This run uses the ASAP7 PDK with modified .lib files. The gates' delay, capacitance and power values were changed, so the results differ from those of the original ASAP7. The other PDK files (.lef, .gds, wire RC) are unchanged.

## src/rtl/pc_seq.sv

```systemverilog
// pc_seq: program-counter sequencer for the fetch stage.
// Computes the next PC from pcsel, protects the supervisor bit on all
// arithmetic and jumps, tracks multi-cycle instructions, and resolves a
// latched interrupt request at instruction boundaries.
module pc_seq #(
  parameter int unsigned       ADDR_W    = 32,
  parameter int unsigned       MULTI_W   = 5,
  parameter logic [ADDR_W-1:0] RESET_VEC = ADDR_W'(32'h8000_0000),
  parameter logic [ADDR_W-1:0] ILLOP_VEC = ADDR_W'(32'h8000_0004),
  parameter logic [ADDR_W-1:0] XADR_VEC  = ADDR_W'(32'h8000_0008)
) (
  input  logic               clock,
  input  logic               reset,
  input  logic [15:0]        id,
  input  logic [ADDR_W-1:0]  jt,
  input  logic [2:0]         pcsel,
  input  logic [MULTI_W-1:0] multi,
  input  logic               stall,
  input  logic               irq,
  output logic [ADDR_W-1:0]  pc,
  output logic [ADDR_W-1:0]  pc_inc,
  output logic [ADDR_W-1:0]  pc_offset,
  output logic [MULTI_W-1:0] multi_counter,
  output logic               irq_take
);

  // Low (non-supervisor) PC width; arithmetic wraps within it.
  localparam int unsigned LOW_W = ADDR_W - 1;
  // Branch offset is built at least wide enough to hold id << 2 plus a sign bit.
  localparam int unsigned EXT_W = (LOW_W > 19) ? LOW_W : 19;
  localparam int unsigned REP_W = EXT_W - 18;

  localparam logic [2:0] SEL_INC  = 3'd0;
  localparam logic [2:0] SEL_BR   = 3'd1;
  localparam logic [2:0] SEL_JMP  = 3'd2;
  localparam logic [2:0] SEL_XADR = 3'd4;

  logic               irq_pend;
  logic               sup_bit;
  logic               at_boundary;
  logic [EXT_W-1:0]   id_shift;
  logic [EXT_W-1:0]   offset_sum;
  logic [ADDR_W-1:0]  jmp_target;
  logic [ADDR_W-1:0]  pc_d;
  logic [MULTI_W-1:0] cnt_d;
  logic               pend_d;
  logic               unused_jt_bits;

  assign unused_jt_bits = ^jt[1:0];

  // State register: PC, multi-cycle counter and pending interrupt latch.
  always_ff @(posedge clock) begin
    if (reset) begin
      pc            <= RESET_VEC;
      multi_counter <= '0;
      irq_pend      <= 1'b0;
    end else begin
      pc            <= pc_d;
      multi_counter <= cnt_d;
      irq_pend      <= pend_d;
    end
  end

  // Next-state selection; the interrupt redirect outranks only pcsel=0.
  always_comb begin
    pc_d       = pc;
    cnt_d      = multi_counter;
    pend_d     = irq_pend | irq;
    jmp_target = {sup_bit & jt[ADDR_W-1], jt[ADDR_W-2:2], 2'b00};
    if (!stall) begin
      if (irq_take) begin
        pc_d   = XADR_VEC;
        cnt_d  = '0;
        pend_d = 1'b0;
      end else begin
        unique case (pcsel)
          SEL_INC: begin
            if (at_boundary) begin
              pc_d  = pc_inc;
              cnt_d = '0;
            end else begin
              cnt_d = multi_counter + MULTI_W'(1);
            end
          end
          SEL_BR: begin
            pc_d  = pc_offset;
            cnt_d = '0;
          end
          SEL_JMP: begin
            pc_d  = jmp_target;
            cnt_d = '0;
          end
          SEL_XADR: begin
            pc_d  = XADR_VEC;
            cnt_d = '0;
          end
          default: begin
            pc_d  = ILLOP_VEC;
            cnt_d = '0;
          end
        endcase
      end
    end
  end

  // Combinational outputs: supervisor-preserving PC arithmetic and interrupt take.
  always_comb begin
    sup_bit     = pc[ADDR_W-1];
    at_boundary = (multi_counter >= multi);
    id_shift    = {{REP_W{id[15]}}, id, 2'b00};
    pc_inc      = {sup_bit, pc[LOW_W-1:0] + LOW_W'(4)};
    offset_sum  = EXT_W'(pc_inc[LOW_W-1:0]) + id_shift;
    pc_offset   = {sup_bit, offset_sum[LOW_W-1:0]};
    irq_take    = !reset && (irq_pend || irq) && !sup_bit && !stall &&
                  (pcsel == SEL_INC) && at_boundary;
  end

endmodule
```

## config.mk

```make
export PLATFORM = asap7
export DESIGN_NAME = pc_seq
export DESIGN_NICKNAME = d
export VERILOG_FILES = /design/src/rtl/pc_seq.sv
export SDC_FILE = /design/constraint.sdc
export NUM_CORES = 1
export LEC_CHECK = 0
export BC_NLDM_LIB_FILES = /design/modified/asap7sc7p5t_AO_RVT_FF_nldm_211120.lib /design/modified/asap7sc7p5t_INVBUF_RVT_FF_nldm_220122.lib /design/modified/asap7sc7p5t_OA_RVT_FF_nldm_211120.lib /design/modified/asap7sc7p5t_SIMPLE_RVT_FF_nldm_211120.lib /design/modified/asap7sc7p5t_SEQ_RVT_FF_nldm_220123.lib
export BUFFER_PORTS_ARGS = -buffer_cell BUFx2_ASAP7_75t_R
export CAP_MARGIN = 20
export CORE_MARGIN = 1
export CORE_UTILIZATION = 50
export CORNER = BC
export CTS_CLUSTER_SIZE = 30
export DETAILED_ROUTE_END_ITERATION = 6
export PLACE_DENSITY = 0.8
export SETUP_SLACK_MARGIN = 40.0
export SYNTH_ARGS = -nofsm -noshare
export SYNTH_HDL_FRONTEND = slang
export SYNTH_SLANG_ARGS = --single-unit
```

## constraint.sdc

```tcl
# times in ps, capacitances in fF
create_clock -name clock -period 310 [get_ports clock]
set_input_delay 31 -clock clock [delete_from_list [all_inputs] [get_ports clock]]
set_output_delay 31 -clock clock [all_outputs]
set_load 10 [all_outputs]
```

## asap7_excerpts/config.mk

```make
# Some lines of asap7/config.mk
# The design's config.mk overrides what is set with ?=.
export DONT_USE_CELLS          = *x1p*_ASAP7* *xp*_ASAP7*
export DONT_USE_CELLS          += SDF* ICG*
export PLACE_DENSITY ?= 0.60
export MIN_ROUTING_LAYER       ?= M2
export MIN_CLK_ROUTING_LAYER   ?= M4
export MAX_ROUTING_LAYER       ?= M7
```

## asap7_excerpts/tech.lef

```lef
# Some lines of asap7/lef/asap7_tech_1x_201209.lef
LAYER M2
  TYPE ROUTING ;
  DIRECTION HORIZONTAL ;
  WIDTH 0.018 ;
  PITCH 0.045 0.036 ;
END M2
LAYER M3
  TYPE ROUTING ;
  DIRECTION VERTICAL ;
  PITCH 0.036 ;
  WIDTH 0.018 ;
END M3
LAYER M4
  TYPE ROUTING ;
  DIRECTION HORIZONTAL ;
  PITCH 0.048 ;
  WIDTH 0.024 ;
END M4
LAYER M5
  TYPE ROUTING ;
  DIRECTION VERTICAL ;
  PITCH 0.048 ;
  WIDTH 0.024 ;
END M5
LAYER M6
  TYPE ROUTING ;
  DIRECTION HORIZONTAL ;
  PITCH 0.064 ;
  WIDTH 0.032 ;
END M6
LAYER M7
  TYPE ROUTING ;
  DIRECTION VERTICAL ;
  PITCH 0.064 ;
  WIDTH 0.032 ;
  TYPE ROUTING ;
  DIRECTION VERTICAL ;
END M7
# Some lines of asap7/lef/asap7sc7p5t_28_R_1x_220121a.lef
SITE asap7sc7p5t
  CLASS CORE ;
  SIZE 0.054 BY 0.270 ;
END asap7sc7p5t
```

## asap7_excerpts/setRC.tcl

```tcl
# Some lines of asap7/setRC.tcl
# Resistance in kohm and capacitance in fF, per um of wire. Final timing uses extracted values instead.
set_layer_rc -layer M2 -resistance 4.62311E-02 -capacitance 1.84542E-01
set_layer_rc -layer M3 -resistance 3.63251E-02 -capacitance 1.53955E-01
set_layer_rc -layer M4 -resistance 2.03083E-02 -capacitance 1.89434E-01
set_layer_rc -layer M5 -resistance 1.93005E-02 -capacitance 1.71593E-01
set_layer_rc -layer M6 -resistance 1.18619E-02 -capacitance 1.76146E-01
set_layer_rc -layer M7 -resistance 1.25311E-02 -capacitance 1.47030E-01
set_wire_rc -signal -resistance 3.23151E-02 -capacitance 1.73323E-01
set_wire_rc -clock -resistance 5.13971E-02 -capacitance 1.44549E-01
```

## asap7_excerpts/modified/cells.lib

```liberty
/* Modified .lib (not the original ASAP7 values) */
/* An excerpt, not the whole library; the values are the modified ones that the flow read. It holds,
   for a selection of cell families, the type with the most total area after synthesis (run 1). It
   also covers part of the worst setup path after synthesis (run 1). Some of that path's arcs have
   their delay table, with only the index points near the path's slews and loads. Where several
   tables fit an arc's edges, the slowest sets its delay; tables that set no delay on this path are
   left out. The other tables are samples, cut to their first index points. Units and nominal
   conditions, the same in each file, are given once. Other cells, attributes and tables are
   omitted. */
/* /design/modified/asap7sc7p5t_AO_RVT_FF_nldm_211120.lib (modified) */
library (asap7sc7p5t_AO_RVT_FF_nldm_211120) {
  delay_model : table_lookup;
  capacitive_load_unit (1,ff);
  leakage_power_unit : "1pW";
  time_unit : "1ps";
  voltage_unit : "1V";
  nom_voltage : 0.77;
  lu_table_template (delay_template_7x7_x1) {
    variable_1 : input_net_transition;
    variable_2 : total_output_net_capacitance;
  }
  power_lut_template (power_template_7x7_x1) {
    variable_1 : input_transition_time;
    variable_2 : total_output_net_capacitance;
  }
  cell (AO31x2_ASAP7_75t_R) {
    area : 0.23328;
    pin (Y) {
      direction : output;
      function : "(A1 * A2 * A3) + (B)";
      timing () {
        related_pin : "A2";
        timing_sense : positive_unate;
        timing_type : combinational;
        cell_rise (delay_template_7x7_x1) {
          index_1 ("10, 20");
          index_2 ("1.44, 2.88");
          values ( \
            "12.7344, 14.6746", \
            "14.1802, 16.147" \
          );
        }
      }
    }
    pin (A1) {
      direction : input;
      capacitance : 1.26134;
      rise_capacitance : 1.24464;
      fall_capacitance : 1.26134;
    }
    pin (A2) {
      direction : input;
      capacitance : 1.18082;
      rise_capacitance : 1.18082;
      fall_capacitance : 1.17915;
    }
    pin (A3) {
      direction : input;
      capacitance : 1.17055;
      rise_capacitance : 1.17055;
      fall_capacitance : 1.16895;
    }
    pin (B) {
      direction : input;
      capacitance : 1.01589;
      rise_capacitance : 1.01589;
      fall_capacitance : 1.0152;
    }
  }
  cell (AO32x1_ASAP7_75t_R) {
    area : 0.11664;
    leakage_power () {
      value : 51.8716;
    }
    pin (Y) {
      direction : output;
      function : "(A1 * A2 * A3) + (B1 * B2)";
      internal_power () {
        related_pin : "B2";
        when : "(!A1 * !A2 * !A3 * B1)";
        rise_power (power_template_7x7_x1) {
          index_1 ("5, 10");
          index_2 ("0.72, 1.44");
          values ( \
            "0.131428, 0.13621", \
            "0.127688, 0.132135" \
          );
        }
      }
    }
    pin (A1) {
      direction : input;
      capacitance : 0.567052;
      rise_capacitance : 0.562054;
      fall_capacitance : 0.567052;
    }
    pin (A2) {
      direction : input;
      capacitance : 0.479132;
      rise_capacitance : 0.479132;
      fall_capacitance : 0.475716;
    }
    pin (A3) {
      direction : input;
      capacitance : 0.527797;
      rise_capacitance : 0.527797;
      fall_capacitance : 0.524109;
    }
    pin (B1) {
      direction : input;
      capacitance : 0.495627;
      rise_capacitance : 0.494862;
      fall_capacitance : 0.495627;
    }
    pin (B2) {
      direction : input;
      capacitance : 0.451951;
      rise_capacitance : 0.451951;
      fall_capacitance : 0.446714;
    }
  }
}
/* /design/modified/asap7sc7p5t_INVBUF_RVT_FF_nldm_220122.lib (modified) */
library (asap7sc7p5t_INVBUF_RVT_FF_nldm_211120) {
  lu_table_template (delay_template_7x7_x1) {
    variable_1 : input_net_transition;
    variable_2 : total_output_net_capacitance;
  }
  cell (BUFx2_ASAP7_75t_R) {
    area : 0.0729;
    leakage_power () {
      value : 46.9684;
    }
    pin (Y) {
      direction : output;
      function : "A";
    }
    pin (A) {
      direction : input;
      capacitance : 0.478945;
      rise_capacitance : 0.478945;
      fall_capacitance : 0.478666;
    }
  }
  cell (BUFx4f_ASAP7_75t_R) {
    area : 0.11664;
    pin (Y) {
      direction : output;
      function : "A";
      timing () {
        related_pin : "A";
        timing_sense : positive_unate;
        timing_type : combinational;
        cell_rise (delay_template_7x7_x1) {
          index_1 ("40, 80");
          index_2 ("5.76, 11.52");
          values ( \
            "23.5356, 27.9323", \
            "28.461, 32.8795" \
          );
        }
      }
    }
    pin (A) {
      direction : input;
      capacitance : 0.904658;
      rise_capacitance : 0.904658;
      fall_capacitance : 0.904194;
    }
  }
  cell (INVx1_ASAP7_75t_R) {
    area : 0.04374;
    leakage_power () {
      value : 20.8744;
    }
    pin (Y) {
      direction : output;
      function : "!A";
      timing () {
        related_pin : "A";
        timing_sense : negative_unate;
        timing_type : combinational;
        cell_fall (delay_template_7x7_x1) {
          index_1 ("20, 40");
          index_2 ("2.88, 5.76, 11.52");
          values ( \
            "13.3538, 19.7618, 32.0249", \
            "17.3857, 25.3424, 38.0434" \
          );
        }
      }
    }
    pin (A) {
      direction : input;
      capacitance : 0.738413;
      rise_capacitance : 0.738372;
      fall_capacitance : 0.738413;
    }
  }
}
/* /design/modified/asap7sc7p5t_OA_RVT_FF_nldm_211120.lib (modified) */
library (asap7sc7p5t_OA_RVT_FF_nldm_211120) {
  lu_table_template (delay_template_7x7_x1) {
    variable_1 : input_net_transition;
    variable_2 : total_output_net_capacitance;
  }
  cell (OA211x2_ASAP7_75t_R) {
    area : 0.11664;
    pin (Y) {
      direction : output;
      function : "(A1 * B * C) + (A2 * B * C)";
      timing () {
        related_pin : "A2";
        timing_sense : positive_unate;
        timing_type : combinational;
        cell_rise (delay_template_7x7_x1) {
          index_1 ("10, 20");
          index_2 ("1.44, 2.88");
          values ( \
            "15.8892, 18.1492", \
            "18.1268, 20.3715" \
          );
        }
      }
    }
    pin (A1) {
      direction : input;
      capacitance : 0.503284;
      rise_capacitance : 0.499074;
      fall_capacitance : 0.503284;
    }
    pin (A2) {
      direction : input;
      capacitance : 0.53049;
      rise_capacitance : 0.530162;
      fall_capacitance : 0.53049;
    }
    pin (B) {
      direction : input;
      capacitance : 0.406426;
      rise_capacitance : 0.406426;
      fall_capacitance : 0.400171;
    }
    pin (C) {
      direction : input;
      capacitance : 0.415953;
      rise_capacitance : 0.415953;
      fall_capacitance : 0.408402;
    }
  }
  cell (OA21x2_ASAP7_75t_R) {
    area : 0.10206;
    leakage_power () {
      value : 92.3465;
    }
    pin (Y) {
      direction : output;
      function : "(A1 * B) + (A2 * B)";
    }
    pin (A1) {
      direction : input;
      capacitance : 0.575072;
      rise_capacitance : 0.567412;
      fall_capacitance : 0.575072;
    }
    pin (A2) {
      direction : input;
      capacitance : 0.603096;
      rise_capacitance : 0.603096;
      fall_capacitance : 0.603032;
    }
    pin (B) {
      direction : input;
      capacitance : 0.591779;
      rise_capacitance : 0.591779;
      fall_capacitance : 0.585204;
    }
  }
}
/* /design/modified/asap7sc7p5t_SIMPLE_RVT_FF_nldm_211120.lib (modified) */
library (asap7sc7p5t_SIMPLE_RVT_FF_nldm_250407) {
  lu_table_template (delay_template_7x7) {
    variable_1 : input_net_transition;
    variable_2 : total_output_net_capacitance;
  }
  power_lut_template (power_template_7x7) {
    variable_1 : input_transition_time;
    variable_2 : total_output_net_capacitance;
  }
  cell (AND2x2_ASAP7_75t_R) {
    area : 0.08748;
    cell_leakage_power : 52.092;
    leakage_power () {
      value : 52.092;
    }
    pin (Y) {
      direction : output;
      function : "(A * B)";
      timing () {
        related_pin : "A";
        timing_sense : positive_unate;
        timing_type : combinational;
        cell_rise (delay_template_7x7) {
          index_1 ("5, 10, 20");
          index_2 ("1.44, 2.88");
          values ( \
            "11.7278, 13.736", \
            "12.5106, 14.5169", \
            "13.9077, 15.9246" \
          );
        }
      }
    }
    pin (A) {
      direction : input;
      capacitance : 0.678632;
      rise_capacitance : 0.678632;
      fall_capacitance : 0.665083;
    }
    pin (B) {
      direction : input;
      capacitance : 0.692413;
      rise_capacitance : 0.691367;
      fall_capacitance : 0.692413;
    }
  }
  cell (FAx1_ASAP7_75t_R) {
    area : 0.20412;
    pin (CON) {
      direction : output;
      function : "(!A * !B) + (!A * !CI) + (!B * !CI)";
      timing () {
        related_pin : "CI";
        timing_sense : negative_unate;
        timing_type : combinational;
        when : "(A * !B)";
        cell_fall (delay_template_7x7) {
          index_1 ("20, 40, 80");
          index_2 ("2.88, 5.76");
          values ( \
            "22.0497, 32.6884", \
            "27.4216, 38.2322", \
            "35.0098, 48.5148" \
          );
        }
      }
    }
    pin (SN) {
      direction : output;
      function : "(A * B * !CI) + (A * !B * CI) + (!A * B * CI) + (!A * !B * !CI)";
    }
    pin (A) {
      direction : input;
      capacitance : 2.47237;
      rise_capacitance : 2.47237;
      fall_capacitance : 2.47009;
    }
    pin (B) {
      direction : input;
      capacitance : 2.7128;
      rise_capacitance : 2.70884;
      fall_capacitance : 2.7128;
    }
    pin (CI) {
      direction : input;
      capacitance : 1.99806;
      rise_capacitance : 1.99534;
      fall_capacitance : 1.99806;
    }
  }
  cell (MAJx2_ASAP7_75t_R) {
    area : 0.13122;
    cell_leakage_power : 99.2873;
    leakage_power () {
      value : 99.2873;
    }
    pin (Y) {
      direction : output;
      function : "(A * B) + (A * C) + (B * C)";
    }
    pin (A) {
      direction : input;
      capacitance : 0.798708;
      rise_capacitance : 0.798708;
      fall_capacitance : 0.798337;
    }
    pin (B) {
      direction : input;
      capacitance : 1.51335;
      rise_capacitance : 1.49998;
      fall_capacitance : 1.51335;
    }
    pin (C) {
      direction : input;
      capacitance : 1.30324;
      rise_capacitance : 1.30016;
      fall_capacitance : 1.30324;
    }
  }
  cell (NAND2x1_ASAP7_75t_R) {
    area : 0.08748;
    cell_leakage_power : 35.7812;
    leakage_power () {
      value : 35.7812;
    }
    pin (Y) {
      direction : output;
      function : "(!A) + (!B)";
      timing () {
        related_pin : "A";
        timing_sense : negative_unate;
        timing_type : combinational;
        cell_rise (delay_template_7x7) {
          index_1 ("5, 10, 20");
          index_2 ("0.72, 1.44, 2.88");
          values ( \
            "7.21209, 9.0742, 12.6938", \
            "8.7364, 10.6096, 14.2539", \
            "11.4337, 13.6625, 17.4505" \
          );
        }
      }
    }
    pin (A) {
      direction : input;
      capacitance : 1.10056;
      rise_capacitance : 1.10056;
      fall_capacitance : 1.06622;
    }
    pin (B) {
      direction : input;
      capacitance : 1.10216;
      rise_capacitance : 1.10052;
      fall_capacitance : 1.10216;
    }
  }
  cell (NOR2x1_ASAP7_75t_R) {
    area : 0.08748;
    cell_leakage_power : 31.1936;
    leakage_power () {
      value : 31.1936;
    }
    pin (Y) {
      direction : output;
      function : "(!A * !B)";
      timing () {
        related_pin : "A";
        timing_sense : negative_unate;
        timing_type : combinational;
        cell_rise (delay_template_7x7) {
          index_1 ("5, 10");
          index_2 ("0.72, 1.44, 2.88");
          values ( \
            "6.52121, 8.33682, 11.8879", \
            "7.69256, 9.56612, 13.135" \
          );
        }
      }
    }
    pin (A) {
      direction : input;
      capacitance : 1.3618;
      rise_capacitance : 1.31594;
      fall_capacitance : 1.3618;
    }
    pin (B) {
      direction : input;
      capacitance : 1.38024;
      rise_capacitance : 1.38024;
      fall_capacitance : 1.37779;
    }
  }
  cell (OR3x1_ASAP7_75t_R) {
    area : 0.08748;
    cell_leakage_power : 41.4998;
    leakage_power () {
      value : 41.4998;
    }
    pin (Y) {
      direction : output;
      function : "(A) + (B) + (C)";
      timing () {
        related_pin : "A";
        timing_sense : positive_unate;
        timing_type : combinational;
        cell_rise (delay_template_7x7) {
          index_1 ("5, 10");
          index_2 ("0.72, 1.44, 2.88");
          values ( \
            "6.09117, 7.36032, 9.73914", \
            "6.94924, 8.21999, 10.6034" \
          );
        }
      }
    }
    pin (A) {
      direction : input;
      capacitance : 0.679843;
      rise_capacitance : 0.679843;
      fall_capacitance : 0.678566;
    }
    pin (B) {
      direction : input;
      capacitance : 0.637714;
      rise_capacitance : 0.625518;
      fall_capacitance : 0.637714;
    }
    pin (C) {
      direction : input;
      capacitance : 0.672119;
      rise_capacitance : 0.65849;
      fall_capacitance : 0.672119;
    }
  }
  cell (TIELOx1_ASAP7_75t_R) {
    area : 0.04374;
    cell_leakage_power : 0.930182;
    leakage_power () {
      value : 0.930182;
    }
    pin (L) {
      direction : output;
      function : "0";
    }
  }
  cell (XNOR2x2_ASAP7_75t_R) {
    area : 0.16038;
    cell_leakage_power : 101.881;
    leakage_power () {
      value : 101.881;
    }
    pin (Y) {
      direction : output;
      function : "(A * B) + (!A * !B)";
      timing () {
        related_pin : "A";
        timing_sense : negative_unate;
        timing_type : combinational;
        when : "!B";
        cell_fall (delay_template_7x7) {
          index_1 ("10, 20");
          index_2 ("5.76, 11.52");
          values ( \
            "35.9355, 44.0474", \
            "38.5503, 46.6545" \
          );
        }
      }
      internal_power () {
        related_pin : "B";
        rise_power (power_template_7x7) {
          index_1 ("5, 10, 20");
          index_2 ("1.44, 2.88, 5.76");
          values ( \
            "0.973758, 0.989125, 1.00217", \
            "0.964455, 0.978903, 0.992742", \
            "0.958816, 0.973552, 0.987521" \
          );
        }
      }
    }
    pin (A) {
      direction : input;
      capacitance : 1.38527;
      rise_capacitance : 1.37706;
      fall_capacitance : 1.38527;
    }
    pin (B) {
      direction : input;
      capacitance : 1.29836;
      rise_capacitance : 1.29836;
      fall_capacitance : 1.17532;
    }
  }
}
/* /design/modified/asap7sc7p5t_SEQ_RVT_FF_nldm_220123.lib (modified) */
library (asap7sc7p5t_SEQ_RVT_FF_nldm_220123) {
  lu_table_template (delay_template_7x7) {
    variable_1 : input_net_transition;
    variable_2 : total_output_net_capacitance;
  }
  power_lut_template (passive_power_template_7x1) {
    variable_1 : input_transition_time;
  }
  cell (DFFHQNx1_ASAP7_75t_R) {
    area : 0.2916;
    leakage_power () {
      value : 63.2932;
    }
    pin (QN) {
      direction : output;
      function : "IQN";
      timing () {
        related_pin : "CLK";
        timing_sense : non_unate;
        timing_type : rising_edge;
        cell_rise (delay_template_7x7) {
          index_1 ("5, 10, 20");
          index_2 ("2.88, 5.76, 11.52");
          values ( \
            "24.2438, 29.4402, 38.5364", \
            "25.1212, 30.3293, 39.433", \
            "26.6023, 31.7996, 40.8951" \
          );
        }
      }
    }
    pin (CLK) {
      direction : input;
      capacitance : 0.631632;
      rise_capacitance : 0.626113;
      fall_capacitance : 0.631632;
      internal_power () {
        when : "(!D * !QN)";
        fall_power (passive_power_template_7x1) {
          index_1 ("5, 10");
          values ( \
            "0.664244, 0.658882" \
          );
        }
      }
    }
    pin (D) {
      direction : input;
      capacitance : 0.751833;
      rise_capacitance : 0.751833;
      fall_capacitance : 0.7493;
    }
    ff (IQN,IQNN) {
      clocked_on : "CLK";
      next_state : "!D";
    }
  }
}
```

The following results are with the modified .lib, not the original.
* The excerpt's cells in the synthesized netlist (run 1)
Instances and area:
- DFFHQNx1 | count 36, area of all instances 10.498 um^2
- XNOR2x2 | count 52, area of all instances 8.340 um^2
- AO32x1 | count 40, area of all instances 4.666 um^2
- AND2x2 | count 43, area of all instances 3.762 um^2
- BUFx2 | count 48, area of all instances 3.499 um^2
- INVx1 | count 62, area of all instances 2.712 um^2
- OR3x1 | count 30, area of all instances 2.624 um^2
- AO31x2 | count 11, area of all instances 2.566 um^2
- OA21x2 | count 16, area of all instances 1.633 um^2
- MAJx2 | count 12, area of all instances 1.575 um^2
- NAND2x1 | count 18, area of all instances 1.575 um^2
- NOR2x1 | count 17, area of all instances 1.487 um^2
- OA211x2 | count 7, area of all instances 0.816 um^2
- BUFx4f | count 4, area of all instances 0.467 um^2
- FAx1 | count 2, area of all instances 0.408 um^2
- TIELOx1 | count 1, area of all instances 0.044 um^2
- types not in the excerpt (27) | count 258, area of all instances 31.464 um^2
- total | count 657, area of all instances 78.134 um^2

* Slew, load and delay along the worst setup path after synthesis (run 1)
Ideal clock, no wire load.
Start of the path: kind register to output, launch clock arrival 0.0 ps
Arc by arc:
- DFFHQNx1 | pins CLK->QN, edge in and out rise->rise, input slew 0.0 ps, load capacitance 10.90 fF, arc delay 36.7 ps, arrival at the output 36.7 ps
- BUFx4f | pins A->Y, edge in and out rise->rise, input slew 40.4 ps, load capacitance 9.98 fF, arc delay 26.8 ps, arrival at the output 63.5 ps
- XOR2x2 | pins A->Y, edge in and out rise->rise, input slew 19.7 ps, load capacitance 10.74 fF, arc delay 45.7 ps, arrival at the output 109.2 ps
- INVx1 | pins A->Y, edge in and out rise->fall, input slew 39.4 ps, load capacitance 3.36 fF, arc delay 18.6 ps, arrival at the output 127.8 ps
- FAx1 | pins B->CON, edge in and out fall->rise, input slew 23.3 ps, load capacitance 3.78 fF, arc delay 32.8 ps, arrival at the output 160.5 ps
- FAx1 | pins CI->CON, edge in and out rise->fall, input slew 52.7 ps, load capacitance 3.99 fF, arc delay 34.3 ps, arrival at the output 194.9 ps
- MAJx2 | pins A->Y, edge in and out fall->fall, input slew 47.9 ps, load capacitance 0.46 fF, arc delay 25.2 ps, arrival at the output 220.1 ps
- AO22x1 | pins A2->Y, edge in and out fall->fall, input slew 6.9 ps, load capacitance 1.62 fF, arc delay 15.9 ps, arrival at the output 236.0 ps
- AOI221x1 | pins C->Y, edge in and out fall->rise, input slew 9.5 ps, load capacitance 1.13 fF, arc delay 9.0 ps, arrival at the output 245.0 ps
- OA211x2 | pins A2->Y, edge in and out rise->rise, input slew 13.5 ps, load capacitance 2.21 fF, arc delay 17.9 ps, arrival at the output 262.9 ps
- OA31x2 | pins A1->Y, edge in and out rise->rise, input slew 9.9 ps, load capacitance 3.11 fF, arc delay 20.2 ps, arrival at the output 283.1 ps
- AO31x2 | pins A2->Y, edge in and out rise->rise, input slew 11.6 ps, load capacitance 1.93 fF, arc delay 13.6 ps, arrival at the output 296.7 ps
- AO21x1 | pins A1->Y, edge in and out rise->rise, input slew 8.5 ps, load capacitance 4.49 fF, arc delay 17.9 ps, arrival at the output 314.6 ps
- AO21x1 | pins A1->Y, edge in and out rise->rise, input slew 22.3 ps, load capacitance 2.38 fF, arc delay 15.1 ps, arrival at the output 329.7 ps
- XNOR2x2 | pins A->Y, edge in and out rise->fall, input slew 13.2 ps, load capacitance 10.00 fF, arc delay 42.7 ps, arrival at the output 372.4 ps
At the end point: arrival time 372.4 ps, required time 279.0 ps, setup slack -93.4 ps

The following results are with the modified .lib, not the original.
==> out/metrics.csv, run 1 <==
stage,metric,value,unit
final_layout,Layout area overhead,31.4,%
sta,Slew HR,60.6,%
sta,Tmin final,375,ps
yosys,main flop type after synthesis,DFFHQNx1,
place,GPL Wtd Cong,0.607,
route,DRC Markers,0,
final_layout,fin area,103,µm²
sta,Slew @ Worst Pin,126,ps
power_and_ir_drop,total power,681,µW
place,DP HPWL,1770,µm
sta,Final Setup Violations,23,
sta,Setup WS post-layout,-65.2,ps
yosys,Yosys Warn Count,1,
floorplan,# rows,46,
final_layout,Fillers,749,
place,placed insts,949,
final_layout,area of the multi-input gates,60.5,µm²
floorplan,Die Span X,14.5,µm
status,violated checks,setup timing,
power_and_ir_drop,LEAKAGE,46.9,nW
floorplan,IO Pins,162,
floorplan,die footprint,210,µm²
route,Vias/cell,7.87,
sta,Worst Skew,3.54,ps
yosys,"Seq/Total Area, Yosys",13.4,%
critical_path,CP required,279,ps
route,first-pass detailed-route iteration total,4,
final_layout,Finished Layout Cells,972,
floorplan,core area,155,µm²
power_and_ir_drop,PD cells,6630,nW/µm²
route,WL per Instance,2.35,µm
critical_path,WS Path Type,register to primary output,
route,Iteration-0 DRC Markers,204,
sta,Max Slew Vio Count,0,
place,pre-CTS setup slack,-21.8,ps
global_routing,GR Overflow Total,0,
yosys,Unique masters post-synth,43,
global_routing,largest net degree at the start of global routing,33,
critical_path,Worst EP arrival,344,ps
place,number of port buffers,153,
clocking,"CTS clk-pin slew, worst paths",24,ps
clocking,Clock Path Buffers,2,
final_layout,final net count,941,
sta,RSZ-0062 raised after global routing,true,
yosys,Post-Syn Area,78.1,µm²
worst_hold_path,worst hold path type,input pin to register,
global_routing,vias in the first global route,7080,
yosys,Syn Inst Count,657,
critical_path,CP Capture Type,primary output,
sta,Fmax,2.67,GHz
power_and_ir_drop,peak supply drop,0.00231,V
place,placed cell area,97.0,µm²
sta,final hold vios,0,
yosys,Synth Register Bits,36,
final_layout,share of post-route cells with drive strength above 1,57.2,%
clocking,# clock sinks,36,
clocking,CTS tree,done,
floorplan,Die Height,14.5,µm
yosys,syn_area_per_cell,0.119,µm²
clocking,Num CTS Buffers,5,
route,routed via count,7651,
route,final WL,2280,µm
clocking,"Clk Latency, worst-skew pair",48,ps
final_layout,Reg area,10.5,µm²
floorplan,Initial Utilization,50.4,%
final_layout,Final Util,66.3,%
sta,setup TNS,-1042,ps
sta,Hold Slack,8.52,ps
sta,final period utilization,121,%
clocking,CTS Root Cell,BUFx4,
critical_path,Worst setup SP type,register,
global_routing,first-pass GRT wire length,3460,µm
critical_path,worst-path maximum fanout,5,
global_routing,gr usage total,12.7,%
flow_run,total of max-cap violations,0,
final_layout,ant diodes,0,
yosys,Post-synth ARST share,0,%
critical_path,FF-to-FF setup slack,5,ps
clocking,H-tree depth,2,
route,Routed Antenna Nets,0,
status,status,"complete, but fails checks",
## repair_timing
| action | CTS | global route |
|---|---|---|
| cloned | 0 | 0 |
| pin swaps | 27 | 20 |
| resized for setup | 91 | 36 |
| setup endpoints to repair | 60 | 63 |
| hold buffers | 1 | 0 |
| setup buffers | 7 | 7 |
| hold endpoints to repair | 1 | 0 |
## metal layers
layer | up-vias | global-route usage (%) | routed length, µm
M1 | 2860 | - | -
M2 | 3999 | 26.9 | 749
M3 | 680 | 27.0 | 1150
M4 | 112 | 3.66 | 293
M5 | 0 | 3.70 | 88
M6 | 0 | 0 | 0
M7 | - | 0 | 0
## final timing paths
path	startpoint	endpoint	cells past startpoint
setup reg to reg	pc[2]$_SDFFE_PP0P_	pc[15]$_SDFFE_PP0P_	14
hold reg to reg	multi_counter[3]$_SDFFE_PP0N_	multi_counter[3]$_SDFFE_PP0N_	2
setup / recovery	pc[2]$_SDFFE_PP0P_	pc_offset[29]	14
hold / removal	reset	pc[3]$_SDFFE_PP0P_	3
## placed cells by master (no fill, tap or decap), types with 12 or more instances in the layout
| master | count |
|---|---|
| BUFx6f | 45 |
| OR3x1 | 30 |
| OR4x1 | 20 |
| DFFHQNx1 | 35 |
| OA21x2 | 16 |
| BUFx3 | 103 |
| AND2x2 | 41 |
| INVx1 | 59 |
| AO21x1 | 44 |
| AO32x1 | 40 |
| AND3x1 | 32 |
| BUFx2 | 115 |
| OR2x2 | 14 |
| NAND2x1 | 17 |
| XNOR2x2 | 53 |
| NOR2x1 | 17 |
| MAJx2 | 12 |
| AO222x2 | 22 |
## critical path, stage by stage, from the launching register on
cell and delay, ps:
DFFHQNx2 27, XOR2x2 29, INVx2 8, FAx1 26
FAx1 30, MAJx2 25, AO22x2 15, AOI221x1 10
OA211x2 18, OA31x2 17, AO31x2 13, AO21x2 14
AO21x1 14, XNOR2x2 29, BUFx6f 17
## cell usage after synthesis, types with 6 or more instances
master	instances	area share (%)
AND2x2	43	4.8
AND3x1	33	3.7
AND4x1	10	1.3
AND5x1	8	1.2
AO21x1	51	5.7
AO222x2	22	4.9
AO31x2	11	3.3
AO32x1	40	6.0
AOI21x1	11	1.6
BUFx2	48	4.5
BUFx3	8	0.90
DFFHQNx1	36	13
INVx1	62	3.5
MAJx2	12	2.0
NAND2x1	18	2.0
NAND3x1	7	1.4
NOR2x1	17	1.9
NOR3x1	9	1.8
OA211x2	7	1.0
OA21x2	16	2.1
OA31x2	6	1.7
OAI21x1	9	1.3
OR2x2	14	1.6
OR3x1	30	3.4
OR4x1	21	2.7
XNOR2x2	52	11
XOR2x2	9	1.8
## kinds of logic (layout without fill, tap and decap cells)
logic type / Yosys count / after routing / synth area share [%]
simple gates: 216 / 216 / 26.8
compound gates: 198 / 198 / 33.3
buf+inv: 125 / 343 / 10.0
xor+xnor: 67 / 67 / 13.9
flops: 36 / 36 / 13.4
fa+ha+maj: 14 / 14 / 2.54
other cells: 1 / 6 / 0.0560
## power by group
| part | total (mW) | internal [mW] | switching, mW | leakage (nW) |
|---|---|---|---|---|
| Clock | 0.129 | 0.0410 | 0.0877 | 0.331 |
| Sequential | 0.169 | 0.164 | 0.00468 | 2.49 |
| Combinational | 0.383 | 0.152 | 0.231 | 44.1 |
## area by class of cell
cell class | instances | area share [%]
Multi-Input combinational cell | 495 | 59.0
Timing Repair Buffer | 273 | 24.5
Sequential cell | 36 | 10.2
Inverter | 62 | 2.68
Tap cell | 92 | 2.61
Clock buffer | 5 | 0.497
Clock inverter | 3 | 0.256
Tie cell | 6 | 0.256
## flip-flops by register name, summed over array words and instances (netlist names)
signal / cells
multi_counter: 5
pc: 30
irq_pend: 1
No activity file was read; power rests on OpenSTA's default activity.
==> run 2, diff against run 1 <==
--- a/config.mk
+++ b/config.mk
@@ -8,6 +8,7 @@
 export BC_NLDM_LIB_FILES = /design/modified/asap7sc7p5t_AO_RVT_FF_nldm_211120.lib /design/modified/asap7sc7p5t_INVBUF_RVT_FF_nldm_220122.lib /design/modified/asap7sc7p5t_OA_RVT_FF_nldm_211120.lib /design/modified/asap7sc7p5t_SIMPLE_RVT_FF_nldm_211120.lib /design/modified/asap7sc7p5t_SEQ_RVT_FF_nldm_220123.lib
 export BUFFER_PORTS_ARGS = -buffer_cell BUFx2_ASAP7_75t_R
 export CAP_MARGIN = 20
+export CORE_ASPECT_RATIO = 0.5
 export CORE_MARGIN = 1
 export CORE_UTILIZATION = 50
 export CORNER = BC
The following results are with the modified .lib, not the original.
==> run 2 against run 1 <==
The run still ends with setup timing unresolved; combinational power is 3% higher; die area is 1.4% higher; sequential power hardly changed; first-iteration DRC count is 33% lower; total power is 1.3% higher; design area is 0.78% higher; fmax is 0.34% lower; clock skew hardly changed; clock power hardly changed; via count is 0.75% higher; global-route usage is 0.16 points higher; critical endpoint is now pc_offset[25].
==> out/metrics.csv, run 2 (synthesis gave the netlist of run 1 again) <==
stage,metric,value,unit,change
route,Routed Antenna Nets,0,,unchanged
critical_path,FF-to-FF setup slack,-2,ps,was 5 ps
critical_path,CP Cell Sequence,XOR2x2 -> INVx2 -> FAx1 -> FAx1 -> MAJx2 -> AO22x2 -> AOI221x1 -> OA211x2 -> OA31x2 -> AO31x2 -> AO21x2 -> AO21x1 -> XNOR2x2 -> BUFx6f,,unchanged
sta,Worst Skew,3.54,ps,about the same
sta,Fmax,2.66,GHz,was 2.67 GHz
sta,Tmin final,376,ps,was 375 ps
floorplan,# rows,32,,was 46
route,DRC Markers,0,,unchanged
global_routing,gr usage total,12.9,%,was 12.7%
clocking,"CTS clk-pin slew, worst paths",23,ps,was 24 ps
floorplan,Die Height,10.8,µm,was 14.5 µm
power_and_ir_drop,peak supply drop,0.00244,V,was 0.00231 V
power_and_ir_drop,total power,689,µW,was 681 µW
route,Iteration-0 DRC Markers,137,,was 204
critical_path,CP required,279,ps,about the same
critical_path,WS Path Type,register to primary output,,unchanged
global_routing,largest net degree at the start of global routing,33,,unchanged
route,routed via count,7708,,was 7651
place,number of port buffers,153,,unchanged
final_layout,Fillers,768,,was 749
route,final WL,2310,µm,was 2280 µm
clocking,# clock sinks,36,,unchanged
final_layout,share of post-route cells with drive strength above 1,57.8,%,was 57.2%
route,first-pass detailed-route iteration total,4,,unchanged
clocking,CTS Root Cell,BUFx4,,unchanged
clocking,"Clk Latency, worst-skew pair",48,ps,about the same
place,placed insts,924,,was 949
global_routing,first-pass GRT wire length,3600,µm,was 3460 µm
place,DP HPWL,1800,µm,was 1770 µm
sta,final period utilization,121,%,about the same
route,Vias/cell,8.05,,was 7.87
sta,Setup WS post-layout,-66.5,ps,was -65.2 ps
critical_path,CP max stage delay,29,ps,was 30 ps
critical_path,Worst Path Buf+Inv,2,,unchanged
critical_path,cell depth of the worst setup path,14,,unchanged
final_layout,ant diodes,0,,unchanged
final_layout,Finished Layout Cells,958,,was 972
final_layout,Largest Register,pc,,unchanged
global_routing,GR Overflow Total,0,,unchanged
status,violated checks,setup timing,,unchanged
route,highest metal used,M5,,unchanged
critical_path,Worst setup SP type,register,,unchanged
power_and_ir_drop,LEAKAGE,48.0,nW,was 46.9 nW
final_layout,"commonest non-fill, non-tap cells in the layout","BUFx2, BUFx3, INVx1",,unchanged
critical_path,R2R Path Start,pc[2]$_SDFFE_PP0P_,,unchanged
final_layout,max reg flops,30,,unchanged
floorplan,core area,152,µm²,was 155 µm²
flow_run,total of max-cap violations,0,,unchanged
final_layout,final net count,955,,was 941
place,GPL Wtd Cong,0.604,,was 0.607
critical_path,reg2reg path depth,15,,was 14
route,M4 Wirelength,319,µm,was 293 µm
critical_path,Reg2Reg Capture Point,pc[13]$_SDFFE_PP0P_,,was pc[15]$_SDFFE_PP0P_
floorplan,Initial Utilization,51.4,%,was 50.4%
floorplan,Die Span X,19.7,µm,was 14.5 µm
final_layout,Layout area overhead,32.4,%,was 31.4%
sta,Max Slew Vio Count,0,,unchanged
final_layout,biggest regs,"pc x30, multi_counter x5, irq_pend x1",,unchanged
critical_path,Worst EP arrival,345,ps,was 344 ps
final_layout,"commonest non-fill, non-tap cell in the layout",BUFx2,,unchanged
floorplan,IO Pins,162,,unchanged
clocking,Clock Path Buffers,2,,unchanged
floorplan,die footprint,213,µm²,was 210 µm²
route,Detail Route M3 WL,1100,µm,was 1150 µm
clocking,H-tree depth,2,,unchanged
route,wl on M2,796,µm,was 749 µm
status,status,"complete, but fails checks",,unchanged
sta,final hold vios,0,,unchanged
worst_hold_path,worst hold path type,input pin to register,,unchanged
critical_path,origin of the worst setup path,pc[2]$_SDFFE_PP0P_,,unchanged
sta,setup TNS,-1130,ps,was -1042 ps
sta,Slew @ Worst Pin,150,ps,was 126 ps
route,WL per Instance,2.41,µm,was 2.35 µm
sta,Slew HR,53.2,%,was 60.6%
sta,Final Setup Violations,23,,unchanged
critical_path,"most used cell, CP",FAx1,,unchanged
power_and_ir_drop,PD cells,6660,nW/µm²,was 6630 nW/µm²
sta,RSZ-0062 raised after global routing,true,,unchanged
final_layout,Final Util,68.0,%,was 66.3%
critical_path,"Slowest-stage cell, CP",XOR2x2,,was FAx1
global_routing,vias in the first global route,7275,,was 7080
critical_path,CP Capture Type,primary output,,unchanged
critical_path,crit-path leading delay family,compound AO/OA/AOI/OAI gates,,unchanged
critical_path,Worst setup endpoint,pc_offset[25],,was pc_offset[29]
critical_path,worst-path maximum fanout,5,,unchanged
clocking,Num CTS Buffers,5,,unchanged
clocking,CTS tree,done,,unchanged
run 2: cell types whose count changed in the layout (fill, tap and decap cells not counted), sizes merged:
cell / delta
BUF: +14
run 2: worst reg2reg max path: cells and delay by family, from the launching register on:
family / cells / stage delay, ps
AOI/OAI and AO/OA: 6 / 102
xor gates and xnor gates: 2 / 58
adders and majority gates: 3 / 82
buffers and inverters: 4 / 44
DFF: 1 / 27
run 2: worst min-delay path by stage:
stage / startpoint / endpoint / slack (ps) / cells after the start
after floorplan: reset / pc[3]$_SDFFE_PP0P_ / 30 / 1
after global placement: multi_counter[3]$_SDFFE_PP0N_ / multi_counter[3]$_SDFFE_PP0N_ / 34 / 2
after detailed placement: multi_counter[3]$_SDFFE_PP0N_ / multi_counter[3]$_SDFFE_PP0N_ / 34 / 2
after CTS: reset / pc[3]$_SDFFE_PP0P_ / 8 / 3
after global routing: reset / pc[3]$_SDFFE_PP0P_ / 8 / 3
final: reset / pc[3]$_SDFFE_PP0P_ / 9 / 3
run 2: cell type report:
class                      count  area (µm²)  share of cell area (%)
multi-input combinational    495        60.6                    58.5
tap                           64        1.87                    1.80
tie                            6       0.262                   0.254
timing repair buffer         287        26.7                    25.8
clock inverter                 3       0.262                   0.254
clock buffer                   5       0.510                   0.493
sequential                    36        10.5                    10.2
inverter                      62        2.74                    2.65
run 2: per-layer routing:
layer,vias up,global-route usage [%]
M1,2886,-
M2,4066,29.1
M3,633,26.2
M4,123,3.80
M5,0,3.18
M6,0,0
M7,-,0
run 2: per-stage QoR:
stage / hold WS [ps] / worst slack, ps / area, µm²
floorplan: 29.6 / -67.4 / 78.5
global placement: 33.7 / -23.7 / 96.3
detailed placement: 34.5 / -28.6 / 96.3
CTS: 7.81 / -69.5 / 102
global route: 7.70 / -75.1 / 103
finish: 8.59 / -66.5 / 103
run 2: power by group:
| part | total (mW) | switching, mW | leakage (nW) | internal [mW] |
|---|---|---|---|---|
| clock | 0.126 | 0.0855 | 0.331 | 0.0410 |
| combinational | 0.394 | 0.234 | 45.2 | 0.161 |
| sequential | 0.169 | 0.00458 | 2.49 | 0.164 |
| total | 0.689 | 0.324 | 48.0 | 0.366 |
run 2: what timing repair did:
item / in CTS / in global routing
resized for setup: 132 / 4
setup buffers: 14 / 11
setup endpoints to repair: 60 / 61
cloned: 0 / 0
pin swaps: 46 / 16
hold endpoints to repair: 1 / 0
hold buffers: 1 / 0
==> run 3, diff against run 2 <==
==> constraint.sdc (replaced) <==
# times in ps, capacitances in fF
create_clock -name clock -period 310 [get_ports clock]
set_input_delay 31 -clock clock [delete_from_list [all_inputs] [get_ports clock]]
set_output_delay 31 -clock clock [all_outputs]
set_load 5 [all_outputs]
The following results are with the modified .lib, not the original.
==> run 3 against run 2 <==
The flow still finishes with violations (setup timing); via count increased by 0.88%; non-clock buffer count decreased by 25; routed wire length unchanged; clock skew decreased by 0.097 ps; sequential share of layout area increased by 0.32 points; sequential power about the same; cell count decreased by 2.5%; worst setup slack improved by 4.5 ps; count of clock-buffer cells in the layout unchanged; flip-flop and latch count unchanged; total power decreased by 9.2%; largest power group unchanged.
==> out/metrics.csv, run 3 (synthesis gave the netlist of run 1 again) <==
stage,metric,value,unit,change
place,number of port buffers,153,,unchanged
final_layout,fin area,100,µm²,was 103 µm²
sta,RSZ-0062 raised after global routing,true,,unchanged
critical_path,CP Cell Sequence,XOR2x2 -> INVx2 -> FAx1 -> FAx1 -> MAJx2 -> AO22x2 -> AOI221x1 -> OA211x2 -> OA31x2 -> AO31x2 -> AO21x2 -> AO21x1 -> XNOR2x2 -> BUFx6f,,unchanged
status,status,"complete, but fails checks",,unchanged
floorplan,Initial Utilization,51.4,%,unchanged
critical_path,CP required,279,ps,about the same
critical_path,WS Path Type,register to primary output,,unchanged
sta,setup TNS,-1209,ps,was -1130 ps
sta,final period utilization,120,%,was 121%
critical_path,FF-to-FF setup slack,-3,ps,was -2 ps
floorplan,die footprint,213,µm²,unchanged
route,first-pass detailed-route iteration total,4,,unchanged
final_layout,final net count,931,,was 955
critical_path,CP max stage delay,30,ps,was 29 ps
critical_path,"most used cell, CP",FAx1,,unchanged
route,WL per Instance,2.48,µm,was 2.41 µm
worst_hold_path,Worst Hold Launch,reset,,unchanged
global_routing,first-pass GRT wire length,3490,µm,was 3600 µm
final_layout,Layout area overhead,28.3,%,was 32.4%
place,DP HPWL,1760,µm,was 1800 µm
final_layout,share of post-route cells with drive strength above 1,56.2,%,was 57.8%
sta,Slew @ Worst Pin,128,ps,was 150 ps
flow_run,total of max-cap violations,0,,unchanged
clocking,"Clk Latency, worst-skew pair",47,ps,was 48 ps
critical_path,reg2reg path depth,15,,unchanged
clocking,CTS tree,done,,unchanged
critical_path,"Slowest-stage cell, CP",FAx1,,was XOR2x2
route,DRC Markers,0,,unchanged
sta,Setup WS post-layout,-62.0,ps,was -66.5 ps
sta,Hold Slack,8.81,ps,was 8.59 ps
critical_path,worst-path maximum fanout,5,,unchanged
sta,Max Slew Vio Count,0,,unchanged
sta,Worst Skew,3.44,ps,was 3.54 ps
route,final WL,2310,µm,unchanged
worst_hold_path,Hold Crit Depth,3,,unchanged
critical_path,Reg2Reg Capture Point,pc[13]$_SDFFE_PP0P_,,unchanged
global_routing,vias in the first global route,7019,,was 7275
clocking,Num CTS Buffers,5,,unchanged
route,Routed Antenna Nets,0,,unchanged
floorplan,IO Pins,162,,unchanged
power_and_ir_drop,peak supply drop,0.00198,V,was 0.00244 V
power_and_ir_drop,PD cells,6250,nW/µm²,was 6660 nW/µm²
final_layout,"commonest non-fill, non-tap cell in the layout",BUFx2,,unchanged
clocking,CTS Root Cell,BUFx4,,unchanged
critical_path,Worst EP arrival,341,ps,was 345 ps
floorplan,# rows,32,,unchanged
global_routing,largest net degree at the start of global routing,33,,unchanged
sta,Fmax,2.69,GHz,was 2.66 GHz
final_layout,Largest Register,pc,,unchanged
worst_hold_path,worst hold path type,input pin to register,,unchanged
worst_hold_path,Min-Delay Endpoint,pc[3]$_SDFFE_PP0P_,,unchanged
critical_path,CP Capture Type,primary output,,unchanged
critical_path,Worst setup SP type,register,,unchanged
clocking,H-tree depth,2,,unchanged
floorplan,Die Height,10.8,µm,unchanged
route,routed via count,7776,,was 7708
floorplan,Die Span X,19.7,µm,unchanged
power_and_ir_drop,LEAKAGE,45.6,nW,was 48.0 nW
sta,Tmin final,372,ps,was 376 ps
final_layout,Fillers,799,,was 768
status,violated checks,setup timing,,unchanged
floorplan,core area,152,µm²,unchanged
global_routing,GR Overflow Total,0,,unchanged
sta,Final Setup Violations,26,,was 23
place,placed cell area,93.9,µm²,was 96.3 µm²
final_layout,ant diodes,0,,unchanged
route,Vias/cell,8.33,,was 8.05
sta,Slew HR,60.1,%,was 53.2%
final_layout,max reg flops,30,,unchanged
clocking,Clock Path Buffers,2,,unchanged
final_layout,Reg area,10.5,µm²,unchanged
critical_path,R2R Path Start,pc[2]$_SDFFE_PP0P_,,unchanged
global_routing,gr usage total,12.5,%,was 12.9%
final_layout,area of the multi-input gates,60.9,µm²,was 60.6 µm²
final_layout,"commonest non-fill, non-tap cells in the layout","BUFx2, BUFx3, INVx1",,unchanged
route,Iteration-0 DRC Markers,239,,was 137
power_and_ir_drop,total power,626,µW,was 689 µW
clocking,# clock sinks,36,,unchanged
sta,final hold vios,0,,unchanged
final_layout,biggest regs,"pc x30, multi_counter x5, irq_pend x1",,unchanged
place,GPL Wtd Cong,0.629,,was 0.604
clocking,"CTS clk-pin slew, worst paths",23,ps,about the same
-- run 3: cell count changes in the layout (fill, tap and decap cells not counted), moves of 6 or more --
cell / previous run / this run
BUFx2: 115 / 123
BUFx3: 111 / 101
BUFx4f: 9 / 3
BUFx6f: 52 / 35
-- run 3: final cells by class --
class	instances	area share, %
well taps	64	1.86
clock inverters	3	0.262
tie cells	6	0.262
multi-input cells	496	60.7
inverters	62	2.72
repair buffers	262	23.2
clock buffers	5	0.509
flip-flops and latches	36	10.5
-- run 3: timing repair --
item	4_1_cts	5_1_grt
setup endpoints to repair	60	62
gates resized for setup	76	27
hold buffers	1	0
cloned	0	1
pin swaps	41	19
setup buffers	13	13
hold endpoints to repair	1	0
-- run 3: worst max-delay path, delay by kind of cell (launching register included) --
| family | cells | cell delay, ps |
|---|---|---|
| adder cells (fa/ha/maj) | 3 | 82 |
| flip-flops | 1 | 27 |
| AO/OA/AOI/OAI | 7 | 102 |
| XOR/XNOR | 2 | 57 |
| buffers and inverters | 2 | 22 |
-- run 3: how the worst max path moves through the flow --
stage                             from       endpoint  slack [ps]  depth (start not counted)
floorplan           pc[2]$_SDFFE_PP0P_  pc_offset[25]         -43                         14
detailed placement  pc[2]$_SDFFE_PP0P_  pc_offset[23]         -22                         13
global placement    pc[2]$_SDFFE_PP0P_  pc_offset[23]         -17                         13
CTS                 pc[3]$_SDFFE_PP0P_  pc_offset[21]         -66                         14
global route        pc[3]$_SDFFE_PP0P_  pc_offset[25]         -72                         14
finish              pc[2]$_SDFFE_PP0P_  pc_offset[25]         -62                         14
-- run 3: metal layers --
| layer | global-route usage [%] | wire [µm] | share of wire [%] |
|---|---|---|---|
| M2 | 29.1 | 792 | 34 |
| M6 | 0 | 0 | 0 |
| M4 | 3.49 | 341 | 15 |
| M7 | 0 | 0 | 0 |
| M3 | 24.8 | 1090 | 47 |
| M5 | 3.24 | 87 | 3.8 |
-- run 3: metrics by stage --
step / worst slack (ps) / util [%] / std cells
floorplan: -43.3 / - / 662
global placement: -16.8 / 61.7 / 898
detailed placement: -22.0 / 61.7 / 898
CTS: -66.4 / 64.5 / 920
global route: -71.8 / 65.9 / 934
finish: -62.0 / 65.9 / 934
-- run 3: report_power, final --
group	leakage, nW	internal [mW]	switching, mW	total, mW
Clock	0.331	0.0411	0.0858	0.127
Sequential	2.49	0.164	0.00502	0.169
Combinational	42.7	0.150	0.181	0.330
Total	45.6	0.355	0.271	0.626
